[src/rtl/deinterleaver_scheduler_pkg.sv]
// Shared definitions for the receive deinterleaver scheduler:
// SIGNAL/DATA constants, RATE codes, rate lookup and FSM state encoding.
package deinterleaver_scheduler_pkg;

  localparam int unsigned SIG_CBPS     = 48;
  localparam int unsigned SERVICE_TAIL = 22;

  localparam logic [3:0] RATE_6M  = 4'b1101;
  localparam logic [3:0] RATE_9M  = 4'b1111;
  localparam logic [3:0] RATE_12M = 4'b0101;
  localparam logic [3:0] RATE_18M = 4'b0111;
  localparam logic [3:0] RATE_24M = 4'b1001;
  localparam logic [3:0] RATE_36M = 4'b1011;
  localparam logic [3:0] RATE_48M = 4'b0001;
  localparam logic [3:0] RATE_54M = 4'b0011;

  typedef struct packed {
    logic       valid;
    logic [8:0] cbps;
    logic [7:0] dbps;
  } rate_info_t;

  // Map RATE bits R1..R4 to coded/data bits per OFDM symbol.
  function automatic rate_info_t rate_lookup(input logic [3:0] rate);
    rate_info_t r;
    r       = '0;
    r.valid = 1'b1;
    case (rate)
      RATE_6M:  begin r.cbps = 9'd48;  r.dbps = 8'd24;  end
      RATE_9M:  begin r.cbps = 9'd48;  r.dbps = 8'd36;  end
      RATE_12M: begin r.cbps = 9'd96;  r.dbps = 8'd48;  end
      RATE_18M: begin r.cbps = 9'd96;  r.dbps = 8'd72;  end
      RATE_24M: begin r.cbps = 9'd192; r.dbps = 8'd96;  end
      RATE_36M: begin r.cbps = 9'd192; r.dbps = 8'd144; end
      RATE_48M: begin r.cbps = 9'd288; r.dbps = 8'd192; end
      RATE_54M: begin r.cbps = 9'd288; r.dbps = 8'd216; end
      default:  r.valid = 1'b0;
    endcase
    return r;
  endfunction

  typedef enum logic [9:0] {
    IDLE      = 10'b00_0000_0001,
    SIG_START = 10'b00_0000_0010,
    SIG_FILL  = 10'b00_0000_0100,
    SIG_WAIT  = 10'b00_0000_1000,
    CALC      = 10'b00_0001_0000,
    D_START   = 10'b00_0010_0000,
    D_FILL    = 10'b00_0100_0000,
    D_WAIT    = 10'b00_1000_0000,
    DONE      = 10'b01_0000_0000,
    ERR       = 10'b10_0000_0000
  } state_t;

endpackage

[src/rtl/deinterleaver_scheduler_nsym_calc.sv]
// Sequential ceil-divide: counts DATA symbols needed to carry nbits
// at dbps bits per symbol, one symbol per step cycle.
module deinterleaver_scheduler_nsym_calc #(
  parameter int unsigned SYM_W = 11
) (
  input  logic             Clk,
  input  logic             Reset,
  input  logic             clr,
  input  logic             step,
  input  logic [7:0]       dbps,
  input  logic [15:0]      nbits,
  output logic [SYM_W-1:0] nsym,
  output logic             done
);

  logic [16:0] acc;
  logic [16:0] acc_next;

  // Next accumulator value and exit test for the current step.
  always_comb begin
    acc_next = acc + {9'd0, dbps};
    done     = step & (acc_next >= {1'b0, nbits});
  end

  // Accumulate one symbol's worth of data bits per step; nsym holds after done.
  always_ff @(posedge Clk) begin
    if (Reset || clr) begin
      acc  <= '0;
      nsym <= '0;
    end else if (step) begin
      acc  <= acc_next;
      nsym <= nsym + 1'b1;
    end
  end

endmodule

[src/rtl/deinterleaver_scheduler.sv]
// Per-frame sequencer for the receive deinterleaver: gates the SIGNAL
// symbol, then N_SYM DATA symbols, sized from the decoded SIGNAL field.
module deinterleaver_scheduler
  import deinterleaver_scheduler_pkg::*;
#(
  parameter int unsigned LEN_W = 12,
  parameter int unsigned SYM_W = 11
) (
  input  logic             Clk,
  input  logic             Reset,
  input  logic             En,
  input  logic             In_valid,
  input  logic             In_bit,
  output logic             In_ready,
  output logic             Dil_start,
  output logic [8:0]       Dil_size,
  output logic             Dil_data,
  output logic             Dil_we,
  input  logic             Dil_done,
  input  logic             Sig_valid,
  input  logic [3:0]       Sig_rate,
  input  logic [LEN_W-1:0] Sig_length,
  input  logic             Sig_parity_ok,
  output logic [SYM_W-1:0] Sym_count,
  output logic             Busy,
  output logic             Frame_done,
  output logic             Error
);

  state_t           state;
  logic [8:0]       bit_cnt;
  logic [8:0]       n_cbps;
  logic [7:0]       n_dbps;
  logic [15:0]      n_bits;
  logic             done_seen;
  logic             sig_seen;
  logic             accept;
  rate_info_t       sig_info;
  logic             sig_ok;
  logic             calc_clr;
  logic             calc_step;
  logic             calc_done;
  logic [SYM_W-1:0] calc_nsym;

  assign accept   = In_valid & In_ready;
  assign Dil_we   = accept;
  assign Dil_data = In_bit;

  // Decode and validate the SIGNAL field presented by the decoder.
  always_comb begin
    sig_info = rate_lookup(Sig_rate);
    sig_ok   = sig_info.valid && (Sig_length != '0) && Sig_parity_ok;
  end

  // The divider restarts from zero whenever a new SIGNAL field is pending.
  assign calc_clr  = (state == IDLE) || (state == SIG_WAIT);
  assign calc_step = (state == CALC);

  deinterleaver_scheduler_nsym_calc #(.SYM_W(SYM_W)) u_nsym_calc (
    .Clk   (Clk),
    .Reset (Reset),
    .clr   (calc_clr),
    .step  (calc_step),
    .dbps  (n_dbps),
    .nbits (n_bits),
    .nsym  (calc_nsym),
    .done  (calc_done)
  );

  // Frame FSM with registered handshake outputs.
  // Dil_size doubles as the fill limit, so both fill states share one compare.
  always_ff @(posedge Clk) begin
    if (Reset || !En) begin
      state      <= IDLE;
      In_ready   <= 1'b0;
      Dil_start  <= 1'b0;
      Dil_size   <= 9'(SIG_CBPS);
      Sym_count  <= '0;
      Busy       <= 1'b0;
      Frame_done <= 1'b0;
      Error      <= 1'b0;
      bit_cnt    <= '0;
      n_cbps     <= '0;
      n_dbps     <= '0;
      n_bits     <= '0;
      done_seen  <= 1'b0;
      sig_seen   <= 1'b0;
    end else begin
      Dil_start  <= 1'b0;
      Frame_done <= 1'b0;
      case (state)
        IDLE: begin
          state     <= SIG_START;
          Dil_start <= 1'b1;
          Dil_size  <= 9'(SIG_CBPS);
          bit_cnt   <= '0;
          Busy      <= 1'b1;
        end
        SIG_START: begin
          state    <= SIG_FILL;
          In_ready <= 1'b1;
        end
        SIG_FILL: begin
          if (accept) begin
            bit_cnt <= bit_cnt + 1'b1;
            if (bit_cnt == Dil_size - 1'b1) begin
              In_ready <= 1'b0;
              state    <= SIG_WAIT;
            end
          end
        end
        SIG_WAIT: begin
          if (Sig_valid && !sig_seen && !sig_ok) begin
            state <= ERR;
            Error <= 1'b1;
          end else begin
            if (Sig_valid && !sig_seen) begin
              sig_seen <= 1'b1;
              n_cbps   <= sig_info.cbps;
              n_dbps   <= sig_info.dbps;
              n_bits   <= 16'({Sig_length, 3'b000}) + 16'(SERVICE_TAIL);
            end
            if (Dil_done)
              done_seen <= 1'b1;
            if ((Sig_valid || sig_seen) && (Dil_done || done_seen))
              state <= CALC;
          end
        end
        CALC: begin
          if (calc_done) begin
            state     <= D_START;
            Dil_start <= 1'b1;
            Dil_size  <= n_cbps;
            bit_cnt   <= '0;
          end
        end
        D_START: begin
          state    <= D_FILL;
          In_ready <= 1'b1;
        end
        D_FILL: begin
          if (accept) begin
            bit_cnt <= bit_cnt + 1'b1;
            if (bit_cnt == Dil_size - 1'b1) begin
              In_ready <= 1'b0;
              state    <= D_WAIT;
            end
          end
        end
        D_WAIT: begin
          if (Dil_done) begin
            Sym_count <= Sym_count + 1'b1;
            if ((Sym_count + 1'b1) == calc_nsym) begin
              Frame_done <= 1'b1;
              state      <= DONE;
            end else begin
              state     <= D_START;
              Dil_start <= 1'b1;
              bit_cnt   <= '0;
            end
          end
        end
        DONE: ;
        ERR:  ;
        default: state <= IDLE;
      endcase
    end
  end

endmodule
[config.mk]
export PLATFORM = ihp-sg13g2
export DESIGN_NAME = deinterleaver_scheduler
export DESIGN_NICKNAME = d
export VERILOG_FILES = /design/src/rtl/deinterleaver_scheduler_pkg.sv /design/src/rtl/deinterleaver_scheduler_nsym_calc.sv /design/src/rtl/deinterleaver_scheduler.sv
export SDC_FILE = /design/constraint.sdc
export NUM_CORES = 1
export LEC_CHECK = 0
export ABC_AREA = 1
export BUFFER_PORTS_ARGS = -buffer_cell sg13g2_buf_2
export CORE_MARGIN = 35
export CORE_UTILIZATION = 35
export CTS_BUF_LIST = sg13g2_buf_2
export DETAILED_ROUTE_END_ITERATION = 10
export PLACE_DENSITY = 0.56
export SYNTH_ARGS = -nofsm -noshare
export SYNTH_HDL_FRONTEND = slang
export SYNTH_SLANG_ARGS = --single-unit
[constraint.sdc]
create_clock -name Clk -period 2 [get_ports Clk]
set_input_delay 0.2 -clock Clk [delete_from_list [all_inputs] [get_ports Clk]]
set_output_delay 0.2 -clock Clk [all_outputs]
set_load 0.1 [all_outputs]
==> results of run 1 <==
[metrics by stage]
stage / area (um^2) / hold WS (ns) / util / TNS, ns
after floorplan: 10700 / 0.279 / - / -1.25
after global placement: 11600 / 0.289 / 0.425 / -2.04
after detailed placement: 11600 / 0.297 / 0.425 / -2.71
after CTS: 12000 / 0.0153 / 0.440 / -2.14
after global routing: 12200 / 0.00348 / 0.446 / -8.26
final: 12200 / 0.0685 / 0.446 / -2.06
[sequential cells by signal, summed over array words and instances (netlist names), 5 cells and up]
register	flops
Dil_size	5
Sym_count	11
bit_cnt	9
n_bits	14
n_cbps	5
n_dbps	6
state	10
u_nsym_calc.acc	15
u_nsym_calc.nsym	11
[area by class of cell]
cell class              count  area, um^2  area share
clock buffers              28         254      0.0208
flip-flops and latches     92        4530       0.370
tie cells                  96         697      0.0570
clock inverters             4        21.8     0.00178
repair buffers            158        1370       0.112
inverters                  94         519      0.0425
multi-input cells         507        4830       0.395
[placed cells by master, fill, tap and decap left out, types with 5 or more instances in the layout]
| master | Yosys | routed |
|---|---|---|
| inv_1 | 92 | 94 |
| a21oi_2 | 4 | 5 |
| nor2_1 | 62 | 58 |
| nor2_2 | 18 | 22 |
| nor3_1 | 27 | 24 |
| dfrbpq_2 | 0 | 10 |
| nor2b_1 | 11 | 10 |
| xor2_1 | 13 | 13 |
| buf_4 | 2 | 5 |
| nand2b_1 | 16 | 16 |
| nand4_1 | 6 | 6 |
| tiehi | 1 | 92 |
| buf_2 | 1 | 77 |
| buf_8 | 1 | 5 |
| nor4_1 | 11 | 9 |
| nand2_2 | 16 | 32 |
| nand3_1 | 42 | 42 |
| a21oi_1 | 73 | 72 |
| o21ai_1 | 51 | 51 |
| dfrbpq_1 | 92 | 82 |
| xnor2_1 | 32 | 32 |
| buf_1 | 23 | 97 |
| and2_1 | 5 | 5 |
| nand2_1 | 105 | 89 |
[timing repair]
action / in CTS / in global routing
setup buffers: 9 / 9
endpoints found under the setup margin: 25 / 54
endpoints found under the hold margin: 0 / 2
resized for setup: 12 / 17
pin swaps: 7 / 7
hold buffers: 0 / 2
[worst max-delay path, cell delays in order (launching register included)]
cell      delay [ns]
dfrbpq_2        0.22
nor2_2          0.03
o21ai_1         0.13
nand2_2         0.08
nand2_2         0.04
nand2_2         0.05
nand2_2         0.04
nand2_2         0.05
nand2_2         0.04
nand2_2         0.05
nand2_2         0.04
nand3_1         0.11
inv_2           0.04
nand3_1         0.11
nor2b_2         0.09
nand3_1         0.12
xor2_1          0.15
a21oi_2         0.09
nand2_2         0.08
nand3_1         0.08
nand2_2         0.09
buf_2           0.13
nand2_1         0.04
nand2_1         0.06
nor2_2          0.06
[power breakdown]
part / internal, mW / switching (mW)
Clock: 0.276 / 0.422
Combinational: 0.0546 / 0.138
Sequential: 2.46 / 0.00514
Total: 2.79 / 0.565
[synth_stat cells, drive strengths merged, types with 6 or more instances]
| master | instances |
|---|---|
| and2 | 6 |
| xnor2 | 32 |
| nor4 | 12 |
| a21oi | 77 |
| dfrbpq | 92 |
| inv | 94 |
| nor2b | 13 |
| nand3 | 42 |
| xor2 | 13 |
| nand4 | 6 |
| nand2b | 16 |
| o21ai | 51 |
| buf | 27 |
| nor3 | 27 |
| nand2 | 121 |
| nor2 | 80 |
[worst max path at each step]
stage	cells past startpoint	slack [ns]	start	endpoint
after floorplan	23	-0.08	u_nsym_calc.acc[2]$_SDFFE_PP0P_	bit_cnt[1]$_SDFFE_PP0P_
after global placement	23	-0.12	u_nsym_calc.acc[2]$_SDFFE_PP0P_	bit_cnt[8]$_SDFFE_PP0P_
after detailed placement	23	-0.14	u_nsym_calc.acc[2]$_SDFFE_PP0P_	bit_cnt[8]$_SDFFE_PP0P_
after CTS	23	-0.12	n_dbps[2]$_SDFFE_PP0P_	bit_cnt[5]$_SDFFE_PP0P_
after global routing	23	-0.38	n_dbps[2]$_SDFFE_PP0P_	bit_cnt[7]$_SDFFE_PP0P_
final	24	-0.12	n_dbps[3]$_SDFFE_PP0P_	state[7]$_SDFFE_PP0P_
[layer usage]
layer,up-vias,track usage
Metal1,2807,-
Metal2,2040,0.107
Metal3,27,0.0752
Metal4,0,0
Metal5,-,0
[kinds of logic (layout without fill, tap and decap cells)]
kind of cell | after synthesis | count (layout) | synth area share
AO/OA/AOI/OAI | 131 | 131 | 0.122
XOR/XNOR | 45 | 45 | 0.0655
buffers and inverters | 121 | 284 | 0.0746
flip-flops | 92 | 92 | 0.452
other | 2 | 96 | 0.00146
AND/OR/NAND/NOR | 331 | 331 | 0.284
==> flow_summary.html, run 1 <==
<table>
<tr><th>Metric</th><th>Value</th></tr>
<tr><th colspan="2">Power</th></tr>
<tr><td>Worst voltage drop across the vdd grid</td><td>0.00448 V</td></tr>
<tr><td>Power after layout</td><td>3.36 mW</td></tr>
<tr><td>Power Density</td><td>275 mW/mm^2</td></tr>
<tr><td>Static Leakage</td><td>965 nW</td></tr>
<tr><th colspan="2">Clock network</th></tr>
<tr><td>Source-to-sink clock delay at the later pin of the worst-skew pair</td><td>0.36 ns</td></tr>
<tr><td>CTS buffer count</td><td>17</td></tr>
<tr><td>Clock transition at the registers of the reported paths</td><td>0.08 ns</td></tr>
<tr><td>TritonCTS clock tree</td><td>done</td></tr>
<tr><td>H-tree depth reported by CTS</td><td>4</td></tr>
<tr><td>CTS root buf</td><td>buf_2</td></tr>
<tr><td>Buffer levels on the longest clock path</td><td>2</td></tr>
<tr><td>Clock sink count</td><td>92</td></tr>
<tr><th colspan="2">Floorplan</th></tr>
<tr><td>Effective utilization at floorplan</td><td>0.364</td></tr>
<tr><td>Num rows</td><td>43</td></tr>
<tr><td>I/O pin cnt</td><td>51</td></tr>
<tr><td>Area of the die</td><td>0.0570 mm^2</td></tr>
<tr><td>Die extent in y</td><td>239 um</td></tr>
<tr><td>Std-Cell Core Area</td><td>0.0274 mm^2</td></tr>
<tr><td>Horizontal die dimension</td><td>239 um</td></tr>
<tr><td>Tap cell count</td><td>0</td></tr>
<tr><th colspan="2">Run status</th></tr>
<tr><td>Violations in the final reports</td><td>max-fanout violations, negative setup slack</td></tr>
<tr><td>Result of the run</td><td>finished with violations</td></tr>
<tr><th colspan="2">Yosys</th></tr>
<tr><td>Number of instances in the synthesized netlist</td><td>722</td></tr>
<tr><td>Synthesis-stage register bit count</td><td>92</td></tr>
<tr><td>Register area share after synthesis</td><td>0.452</td></tr>
<tr><td>Leading post-synthesis cells by cell area</td><td>dfrbpq_1 (45%), nand2_1 (7.6%), a21oi_1 (6.6%)</td></tr>
<tr><td>Synth Area per Inst</td><td>13.8 um^2</td></tr>
<tr><td>Number of unique standard cell types used by synthesis</td><td>33</td></tr>
<tr><td>Post-synthesis cell type with the largest combined area</td><td>dfrbpq_1</td></tr>
<tr><td>Synth warn</td><td>1</td></tr>
<tr><td>Share of the synthesized area in the top cell type</td><td>0.452</td></tr>
<tr><td>Leading register cell type out of synthesis</td><td>dfrbpq_1</td></tr>
<tr><td>Cell area after synthesis</td><td>0.00997 mm^2</td></tr>
<tr><th colspan="2">Drt</th></tr>
<tr><td>WL Metal4</td><td>95 um</td></tr>
<tr><td>Drt first pass iters</td><td>4</td></tr>
<tr><td>Metal3 layer wire length in the routed design</td><td>8280 um</td></tr>
<tr><td>Wl on Metal2</td><td>10600 um</td></tr>
<tr><td>Average wire length per cell after detail routing</td><td>19.4 um</td></tr>
<tr><td>Via density per instance</td><td>4.98</td></tr>
<tr><td>Highest routed layer</td><td>Metal4</td></tr>
<tr><td>DRC violation count after routing</td><td>0</td></tr>
<tr><td>Antenna-violating nets left</td><td>0</td></tr>
<tr><td>Overall via count from detail_route</td><td>4874</td></tr>
<tr><td>Total routed wirelength</td><td>19000 um</td></tr>
<tr><td>Number of DRC violations after detailed-routing iteration 0</td><td>112</td></tr>
<tr><th colspan="2">Setup path</th></tr>
<tr><td>Critical path data arrival time</td><td>2.36 ns</td></tr>
<tr><td>Kind of critical path</td><td>flop to flop</td></tr>
<tr><td>Slack of the worst reg-to-reg path</td><td>-0.12 ns</td></tr>
<tr><td>R2R Path Start</td><td>n_dbps[3]$_SDFFE_PP0P_</td></tr>
<tr><td>Worst Setup Start Kind</td><td>flop</td></tr>
<tr><td>Path depth of the worst reg2reg path</td><td>24</td></tr>
<tr><td>Reg-to-reg endpoint</td><td>state[7]$_SDFFE_PP0P_</td></tr>
<tr><td>Largest fanout on the critical path</td><td>4</td></tr>
<tr><td>Capturing element type of the critical path</td><td>flop</td></tr>
<tr><td>Worst Path Required</td><td>2.24 ns</td></tr>
<tr><th colspan="2">Timing</th></tr>
<tr><td>Highest attainable clock frequency</td><td>471 MHz</td></tr>
<tr><td>Max-fanout violation count</td><td>1</td></tr>
<tr><td>Minimum clock period</td><td>2.12 ns</td></tr>
<tr><td>Count of final setup violators</td><td>23</td></tr>
<tr><td>Slew headroom</td><td>0.818</td></tr>
<tr><td>Final Hold Fails</td><td>0</td></tr>
<tr><td>Final period util</td><td>1.06</td></tr>
<tr><td>Setup Skew</td><td>0.0247 ns</td></tr>
<tr><td>Number of pins with negative max-slew slack in the final report</td><td>0</td></tr>
<tr><td>Setup WS post-layout</td><td>-0.122 ns</td></tr>
<tr><td>RSZ-0062 raised after global routing</td><td>true</td></tr>
<tr><td>Tightest Pin Transition</td><td>0.455 ns</td></tr>
<tr><th colspan="2">GRT</th></tr>
<tr><td>GRT overflow</td><td>0</td></tr>
<tr><td>Via count of the first global-routing pass</td><td>5012</td></tr>
<tr><td>Global routing usage summed across all routing layers</td><td>0.0448</td></tr>
<tr><td>Pin count of the biggest net entering global routing</td><td>17</td></tr>
<tr><td>Wire length of the first global-routing pass</td><td>30100 um</td></tr>
<tr><td>Antenna violations before repair</td><td>0</td></tr>
<tr><th colspan="2">Hold path</th></tr>
<tr><td>Worst min-delay path class</td><td>input pin to flop</td></tr>
<tr><td>Worst Hold Endpoint</td><td>n_dbps[7]$_SDFFE_PP0P_</td></tr>
<tr><td>Min-Delay Path Depth</td><td>3</td></tr>
<tr><td>Startpoint of the worst hold path</td><td>Sig_rate[1]</td></tr>
<tr><th colspan="2">Place</th></tr>
<tr><td>Count of buffers from port buffering</td><td>44</td></tr>
<tr><td>Setup Slack @ Placement</td><td>-0.135 ns</td></tr>
<tr><td>Total instance count after detailed placement</td><td>928</td></tr>
<tr><td>DP HPWL</td><td>15400 um</td></tr>
<tr><td>Weighted congestion at the end of routability-driven global placement</td><td>0.478</td></tr>
<tr><th colspan="2">Layout</th></tr>
<tr><td>Layout filler cell count</td><td>1806</td></tr>
<tr><td>Final std cells w/o fill</td><td>979</td></tr>
<tr><td>Area growth, synth to finish</td><td>22.5%</td></tr>
<tr><td># diodes</td><td>0</td></tr>
<tr><td>Ratio of cells with drive above 1 in the final layout</td><td>0.174</td></tr>
<tr><td>Post-layout nets</td><td>990</td></tr>
<tr><th colspan="2">Flow run</th></tr>
<tr><td>Max-cap violation count</td><td>0</td></tr>
</table>
Note: power is estimated with default switching activity, not from simulation.
==> run 2, diff against run 1 <==
- CORE_MARGIN: 35 -> not set
- MAX_ROUTING_LAYER: not set -> Metal4
==> flow_summary.html, run 2 (synthesis results as in run 1) <==
<table>
<tr><th>Metric</th><th>Value</th></tr>
<tr><th colspan="2">GRT</th></tr>
<tr><td>Pin count of the biggest net entering global routing</td><td>17</td></tr>
<tr><td>GRT overflow</td><td>0</td></tr>
<tr><td>Via count of the first global-routing pass</td><td>5119</td></tr>
<tr><td>Antenna violations before repair</td><td>0</td></tr>
<tr><td>Wire length of the first global-routing pass</td><td>30200 um</td></tr>
<tr><td>Global routing usage summed across all routing layers</td><td>0.0862</td></tr>
<tr><th colspan="2">Floorplan</th></tr>
<tr><td>Tap cell count</td><td>0</td></tr>
<tr><td>Effective utilization at floorplan</td><td>0.356</td></tr>
<tr><td>Area of the die</td><td>0.0415 mm^2</td></tr>
<tr><td>Die extent in y</td><td>204 um</td></tr>
<tr><td>Std-Cell Core Area</td><td>0.0280 mm^2</td></tr>
<tr><td>I/O pin cnt</td><td>51</td></tr>
<tr><td>Num rows</td><td>44</td></tr>
<tr><td>Horizontal die dimension</td><td>204 um</td></tr>
<tr><th colspan="2">Layout</th></tr>
<tr><td>Largest register by flop count</td><td>u_nsym_calc.acc</td></tr>
<tr><td>Most frequent standard cell in the layout excluding fill and tap cells</td><td>buf_1</td></tr>
<tr><td>Post-layout nets</td><td>1009</td></tr>
<tr><td>Flip-flop and latch area</td><td>0.00452 mm^2</td></tr>
<tr><td>Ratio of cells with drive above 1 in the final layout</td><td>0.183</td></tr>
<tr><td>Area growth, synth to finish</td><td>24.1%</td></tr>
<tr><td>Core utilization of the finished layout</td><td>0.442</td></tr>
<tr><td>Flip-flop count of the largest register after layout</td><td>15</td></tr>
<tr><td>Top flop regs</td><td>u_nsym_calc.acc x15, n_bits x14</td></tr>
<tr><td>Area of the multi-input gates</td><td>0.00487 mm^2</td></tr>
<tr><td>Final std cells w/o fill</td><td>998</td></tr>
<tr><td>Layout filler cell count</td><td>1814</td></tr>
<tr><td>Most frequent cells in the layout</td><td>buf_1 (110), inv_1 (95), tiehi (92)</td></tr>
<tr><td># diodes</td><td>0</td></tr>
<tr><th colspan="2">Clock network</th></tr>
<tr><td>TritonCTS clock tree</td><td>done</td></tr>
<tr><td>Buffer levels on the longest clock path</td><td>2</td></tr>
<tr><td>Clock sink count</td><td>92</td></tr>
<tr><td>H-tree depth reported by CTS</td><td>4</td></tr>
<tr><td>Source-to-sink clock delay at the later pin of the worst-skew pair</td><td>0.36 ns</td></tr>
<tr><td>CTS buffer count</td><td>17</td></tr>
<tr><td>Clock transition at the registers of the reported paths</td><td>0.08 ns</td></tr>
<tr><td>CTS root buf</td><td>buf_2</td></tr>
<tr><th colspan="2">Timing</th></tr>
<tr><td>Minimum hold slack</td><td>0.0646 ns</td></tr>
<tr><td>Number of pins with negative max-slew slack in the final report</td><td>0</td></tr>
<tr><td>Slew headroom</td><td>0.880</td></tr>
<tr><td>Final Hold Fails</td><td>0</td></tr>
<tr><td>Tightest Pin Transition</td><td>0.301 ns</td></tr>
<tr><td>Setup WS post-layout</td><td>-0.144 ns</td></tr>
<tr><td>Count of final setup violators</td><td>24</td></tr>
<tr><td>Minimum clock period</td><td>2.14 ns</td></tr>
<tr><td>Setup Skew</td><td>0.0197 ns</td></tr>
<tr><td>Max-fanout violation count</td><td>1</td></tr>
<tr><td>Final period util</td><td>1.07</td></tr>
<tr><td>Highest attainable clock frequency</td><td>466 MHz</td></tr>
<tr><td>RSZ-0062 raised after global routing</td><td>true</td></tr>
<tr><th colspan="2">Run status</th></tr>
<tr><td>Violations in the final reports</td><td>max-fanout violations, negative setup slack</td></tr>
<tr><td>Result of the run</td><td>finished with violations</td></tr>
<tr><th colspan="2">Drt</th></tr>
<tr><td>Antenna-violating nets left</td><td>0</td></tr>
<tr><td>Via density per instance</td><td>5.06</td></tr>
<tr><td>Number of DRC violations after detailed-routing iteration 0</td><td>187</td></tr>
<tr><td>DRC violation count after routing</td><td>0</td></tr>
<tr><td>Drt first pass iters</td><td>4</td></tr>
<tr><td>Total routed wirelength</td><td>18700 um</td></tr>
<tr><td>Average wire length per cell after detail routing</td><td>18.8 um</td></tr>
<tr><td>Overall via count from detail_route</td><td>5050</td></tr>
<tr><th colspan="2">Setup path</th></tr>
<tr><td>Path depth of the worst reg2reg path</td><td>26</td></tr>
<tr><td>Cell repeated most along the worst path</td><td>nand2_2</td></tr>
<tr><td>Worst path max stage delay</td><td>0.22 ns</td></tr>
<tr><td>Critical path data arrival time</td><td>2.40 ns</td></tr>
<tr><td>Reg-to-reg endpoint</td><td>state[3]$_SDFFE_PP0P_</td></tr>
<tr><td>Slack of the worst reg-to-reg path</td><td>-0.14 ns</td></tr>
<tr><td>Critical-path cell with the highest stage delay</td><td>dfrbpq_2</td></tr>
<tr><td>Buffers and inverters on the worst path</td><td>4</td></tr>
<tr><td>Largest fanout on the critical path</td><td>6</td></tr>
<tr><td>Cell count along the critical path</td><td>26</td></tr>
<tr><td>Kind of critical path</td><td>flop to flop</td></tr>
<tr><td>Worst Path Required</td><td>2.25 ns</td></tr>
<tr><td>R2R Path Start</td><td>n_dbps[3]$_SDFFE_PP0P_</td></tr>
<tr><td>Worst Setup Start Kind</td><td>flop</td></tr>
<tr><td>Capturing element type of the critical path</td><td>flop</td></tr>
<tr><td>Delay-heaviest family, CP</td><td>simple AND/OR/NAND/NOR gates</td></tr>
<tr><th colspan="2">Power</th></tr>
<tr><td>Power Density</td><td>271 mW/mm^2</td></tr>
<tr><td>Static Leakage</td><td>1010 nW</td></tr>
<tr><td>Worst voltage drop across the vdd grid</td><td>0.00457 V</td></tr>
<tr><th colspan="2">Place</th></tr>
<tr><td>Weighted congestion at the end of routability-driven global placement</td><td>0.574</td></tr>
<tr><td>Count of buffers from port buffering</td><td>44</td></tr>
<tr><td>Total instance count after detailed placement</td><td>940</td></tr>
<tr><td>DP HPWL</td><td>15000 um</td></tr>
<tr><th colspan="2">Hold path</th></tr>
<tr><td>Worst min-delay path class</td><td>input pin to flop</td></tr>
<tr><td>Worst Hold Endpoint</td><td>n_bits[15]$_SDFFE_PP0P_</td></tr>
<tr><td>Min-Delay Path Depth</td><td>3</td></tr>
<tr><td>Startpoint of the worst hold path</td><td>Sig_length[11]</td></tr>
<tr><th colspan="2">Flow run</th></tr>
<tr><td>Max-cap violation count</td><td>0</td></tr>
</table>
-- run 2: cell count changes in the layout (fill, tap and decap cells not counted), sizes merged --
cell | previous run | this run
dlygate4sd3 | 2 | 1
buf | 184 | 204
-- run 2: cell type report --
cell class,instances,area share
clock buffer,28,0.0205
clock inverter,4,0.00176
multi-input combinational,507,0.393
timing repair buffer,177,0.121
inverter,94,0.0418
sequential,92,0.365
tie,96,0.0563
-- run 2: what timing repair did --
item,CTS,global route
hold buffers,0,1
gates resized for setup,12,28
setup buffers,12,14
endpoints found under the setup margin,26,57
cloned,0,0
endpoints found under the hold margin,0,1
pin swaps,10,22
-- run 2: through the flow --
step	instance area [um^2]	power [mW]	setup slack, ns	setup TNS, ns
detailed placement	11700	2.71	-0.118	-2.20
floorplan	10700	2.66	-0.0780	-1.25
global placement	11700	2.71	-0.103	-1.87
CTS	12100	3.39	-0.138	-2.58
global route	12400	3.48	-0.390	-8.69
finish	12400	3.36	-0.144	-2.50
-- run 2: worst min-delay path, delay by kind of cell --
family          cells  cell delay, ns
buf+inv             1            0.07
simple gates        1            0.06
compound gates      1            0.06
-- run 2: worst max-delay path by stage --
stage / startpoint / to
2_1_floorplan: u_nsym_calc.acc[2]$_SDFFE_PP0P_ / bit_cnt[1]$_SDFFE_PP0P_
3_3_place_gp: n_dbps[3]$_SDFFE_PP0P_ / bit_cnt[4]$_SDFFE_PP0P_
3_5_place_dp: n_dbps[3]$_SDFFE_PP0P_ / state[3]$_SDFFE_PP0P_
4_1_cts: n_dbps[2]$_SDFFE_PP0P_ / Dil_size[6]$_SDFFE_PP0P_
5_1_grt: n_dbps[3]$_SDFFE_PP0P_ / state[3]$_SDFFE_PP0P_
6_report: n_dbps[3]$_SDFFE_PP0P_ / state[3]$_SDFFE_PP0P_
-- run 2: layer usage --
| layer | wire length (um) | up-vias | global-route usage | part of all wire |
|---|---|---|---|---|
| Metal5 | 0 | - | - | 0 |
| Metal3 | 7930 | 47 | 0.0985 | 0.42 |
| Metal2 | 10500 | 2160 | 0.156 | 0.56 |
| Metal1 | - | 2843 | - | - |
| Metal4 | 314 | 0 | 0 | 0.017 |
-- run 2: power by group --
group	total, mW	internal, mW	switching, mW
combinational	0.194	0.0544	0.139
sequential	2.47	2.46	0.00485
clock	0.699	0.276	0.423
==> run 3, diff against run 2 <==
- CTS_BUF_LIST: sg13g2_buf_2 -> sg13g2_buf_4 sg13g2_buf_8
- SKIP_CTS_REPAIR_TIMING: not set -> 1
==> flow_summary.html, run 3 (synthesis results as in run 1) <==
<table>
<tr><th>Metric</th><th>Value</th></tr>
<tr><th colspan="2">Floorplan</th></tr>
<tr><td>Effective utilization at floorplan</td><td>0.356</td></tr>
<tr><td>Num rows</td><td>44</td></tr>
<tr><td>Tap cell count</td><td>0</td></tr>
<tr><td>Horizontal die dimension</td><td>204 um</td></tr>
<tr><td>Std-Cell Core Area</td><td>0.0280 mm^2</td></tr>
<tr><td>Area of the die</td><td>0.0415 mm^2</td></tr>
<tr><td>I/O pin cnt</td><td>51</td></tr>
<tr><td>Die extent in y</td><td>204 um</td></tr>
<tr><th colspan="2">Clock network</th></tr>
<tr><td>Clock transition at the registers of the reported paths</td><td>0.03 ns</td></tr>
<tr><td>Buffer levels on the longest clock path</td><td>2</td></tr>
<tr><td>H-tree depth reported by CTS</td><td>4</td></tr>
<tr><td>CTS buffer count</td><td>17</td></tr>
<tr><td>CTS root buf</td><td>buf_8</td></tr>
<tr><td>Source-to-sink clock delay at the later pin of the worst-skew pair</td><td>0.24 ns</td></tr>
<tr><td>TritonCTS clock tree</td><td>done</td></tr>
<tr><td>Clock sink count</td><td>92</td></tr>
<tr><th colspan="2">Timing</th></tr>
<tr><td>Max-fanout violation count</td><td>1</td></tr>
<tr><td>RSZ-0062 raised after global routing</td><td>true</td></tr>
<tr><td>Highest attainable clock frequency</td><td>464 MHz</td></tr>
<tr><td>Count of final setup violators</td><td>25</td></tr>
<tr><td>Final Hold Fails</td><td>0</td></tr>
<tr><td>Final period util</td><td>1.08</td></tr>
<tr><td>Setup Skew</td><td>0.00658 ns</td></tr>
<tr><td>Tightest Pin Transition</td><td>0.301 ns</td></tr>
<tr><td>Slew headroom</td><td>0.880</td></tr>
<tr><td>Number of pins with negative max-slew slack in the final report</td><td>0</td></tr>
<tr><td>Setup WS post-layout</td><td>-0.154 ns</td></tr>
<tr><td>Minimum clock period</td><td>2.15 ns</td></tr>
<tr><th colspan="2">GRT</th></tr>
<tr><td>Wire length of the first global-routing pass</td><td>30200 um</td></tr>
<tr><td>GRT overflow</td><td>0</td></tr>
<tr><td>Via count of the first global-routing pass</td><td>5068</td></tr>
<tr><td>Global routing usage summed across all routing layers</td><td>0.0865</td></tr>
<tr><td>Pin count of the biggest net entering global routing</td><td>17</td></tr>
<tr><td>Antenna violations before repair</td><td>0</td></tr>
<tr><th colspan="2">Run status</th></tr>
<tr><td>Result of the run</td><td>finished with violations</td></tr>
<tr><td>Violations in the final reports</td><td>max-fanout violations, negative setup slack</td></tr>
<tr><th colspan="2">Power</th></tr>
<tr><td>Power Density</td><td>306 mW/mm^2</td></tr>
<tr><td>Power after layout</td><td>3.84 mW</td></tr>
<tr><td>Worst voltage drop across the vdd grid</td><td>0.00449 V</td></tr>
<tr><td>Static Leakage</td><td>1010 nW</td></tr>
<tr><th colspan="2">Drt</th></tr>
<tr><td>Total routed wirelength</td><td>18800 um</td></tr>
<tr><td>Wl on Metal2</td><td>10700 um</td></tr>
<tr><td>Antenna-violating nets left</td><td>0</td></tr>
<tr><td>WL Metal4</td><td>287 um</td></tr>
<tr><td>Number of DRC violations after detailed-routing iteration 0</td><td>197</td></tr>
<tr><td>Drt first pass iters</td><td>4</td></tr>
<tr><td>DRC violation count after routing</td><td>0</td></tr>
<tr><td>Average wire length per cell after detail routing</td><td>19.2 um</td></tr>
<tr><td>Metal3 layer wire length in the routed design</td><td>7900 um</td></tr>
<tr><td>Overall via count from detail_route</td><td>5031</td></tr>
<tr><td>Via density per instance</td><td>5.11</td></tr>
<tr><th colspan="2">Place</th></tr>
<tr><td>Setup Slack @ Placement</td><td>-0.118 ns</td></tr>
<tr><td>Weighted congestion at the end of routability-driven global placement</td><td>0.574</td></tr>
<tr><td>DP HPWL</td><td>15000 um</td></tr>
<tr><td>Total instance count after detailed placement</td><td>940</td></tr>
<tr><td>Count of buffers from port buffering</td><td>44</td></tr>
<tr><th colspan="2">Layout</th></tr>
<tr><td>Flip-flop count of the largest register after layout</td><td>15</td></tr>
<tr><td>Final std cells w/o fill</td><td>984</td></tr>
<tr><td>Layout filler cell count</td><td>1792</td></tr>
<tr><td>Top flop regs</td><td>u_nsym_calc.acc x15, n_bits x14</td></tr>
<tr><td>Flip-flop and latch area</td><td>0.00452 mm^2</td></tr>
<tr><td>Post-layout nets</td><td>995</td></tr>
<tr><td>Area growth, synth to finish</td><td>25.6%</td></tr>
<tr><td>Ratio of cells with drive above 1 in the final layout</td><td>0.183</td></tr>
<tr><td># diodes</td><td>0</td></tr>
<tr><td>Largest register by flop count</td><td>u_nsym_calc.acc</td></tr>
<tr><td>Most frequent standard cell in the layout excluding fill and tap cells</td><td>inv_1</td></tr>
<tr><td>Area of the multi-input gates</td><td>0.00489 mm^2</td></tr>
<tr><td>Most frequent cells in the layout</td><td>inv_1 (104), buf_1 (97), tiehi (92)</td></tr>
<tr><th colspan="2">Hold path</th></tr>
<tr><td>Startpoint of the worst hold path</td><td>Sig_length[0]</td></tr>
<tr><td>Worst min-delay path class</td><td>input pin to flop</td></tr>
<tr><th colspan="2">Setup path</th></tr>
<tr><td>Capturing element type of the critical path</td><td>flop</td></tr>
<tr><td>Beginning of the critical path</td><td>n_dbps[2]$_SDFFE_PP0P_</td></tr>
<tr><td>Critical path data arrival time</td><td>2.28 ns</td></tr>
<tr><td>R2R Path Start</td><td>n_dbps[2]$_SDFFE_PP0P_</td></tr>
<tr><td>Worst Path Required</td><td>2.12 ns</td></tr>
<tr><td>Kind of critical path</td><td>flop to flop</td></tr>
<tr><td>Largest fanout on the critical path</td><td>6</td></tr>
<tr><td>Worst Setup Start Kind</td><td>flop</td></tr>
<tr><th colspan="2">Flow run</th></tr>
<tr><td>Max-cap violation count</td><td>0</td></tr>
</table>
[run 3: area by class of cell]
class | count | area share
tie | 96 | 0.0556
clock buffer | 17 | 0.0320
sequential | 92 | 0.361
clock inverter | 15 | 0.00652
inverter | 94 | 0.0416
timing repair buffer | 163 | 0.112
multi-input combinational | 507 | 0.391
[run 3: worst paths after layout]
kind,end,slack [ns],cells after the start
worst max-delay path,state[9]$_SDFFE_PP0P_,-0.15,24
worst min register to register,Error$_SDFFE_PP0P_,0.30,2
worst min-delay path,n_bits[3]$_SDFFE_PP0P_,0.16,3
worst max register to register,state[9]$_SDFFE_PP0P_,-0.15,24
[run 3: worst max-delay path, stage by stage, from the launching register on]
cell and delay [ns]:
dfrbpq_2 0.19, nand2_2 0.05, o21ai_1 0.14, nand2_2 0.07, nand2_2 0.04, nand2_2 0.05, nand2_2 0.04, nand2_2 0.05
nand2_2 0.04, nand2_2 0.05, nand2_2 0.04, nand3_1 0.10, inv_2 0.04, nand3_1 0.10, nor2b_2 0.10, nand3_1 0.12
xor2_1 0.16, a21oi_2 0.10, nand2_2 0.08, nand3_1 0.07, nand2_2 0.13, buf_8 0.13, buf_8 0.07, nor2b_2 0.05
nor2_2 0.03
[run 3: report_power, final]
part / total [mW] / switching, mW / internal, mW
clock network: 1.14 / 0.501 / 0.642
registers: 2.50 / 0.00490 / 2.49
logic: 0.194 / 0.140 / 0.0536
total: 3.84 / 0.646 / 3.19
[run 3: per-stage QoR]
step,util,hold slack [ns],instance area (um^2),TNS (ns)
after floorplan,-,0.279,10700,-1.25
after global placement,0.417,0.289,11700,-1.87
after detailed placement,0.417,0.291,11700,-2.20
after CTS,0.435,0.140,12200,-2.67
after global routing,0.447,0.138,12500,-8.61
final,0.447,0.159,12500,-2.99
[run 3: per-layer routing]
metal	share of wire	up-vias	global-route usage
Metal5	0	-	-
Metal4	0.015	0	0
Metal3	0.42	55	0.0997
Metal2	0.57	2150	0.156
Metal1	-	2826	-
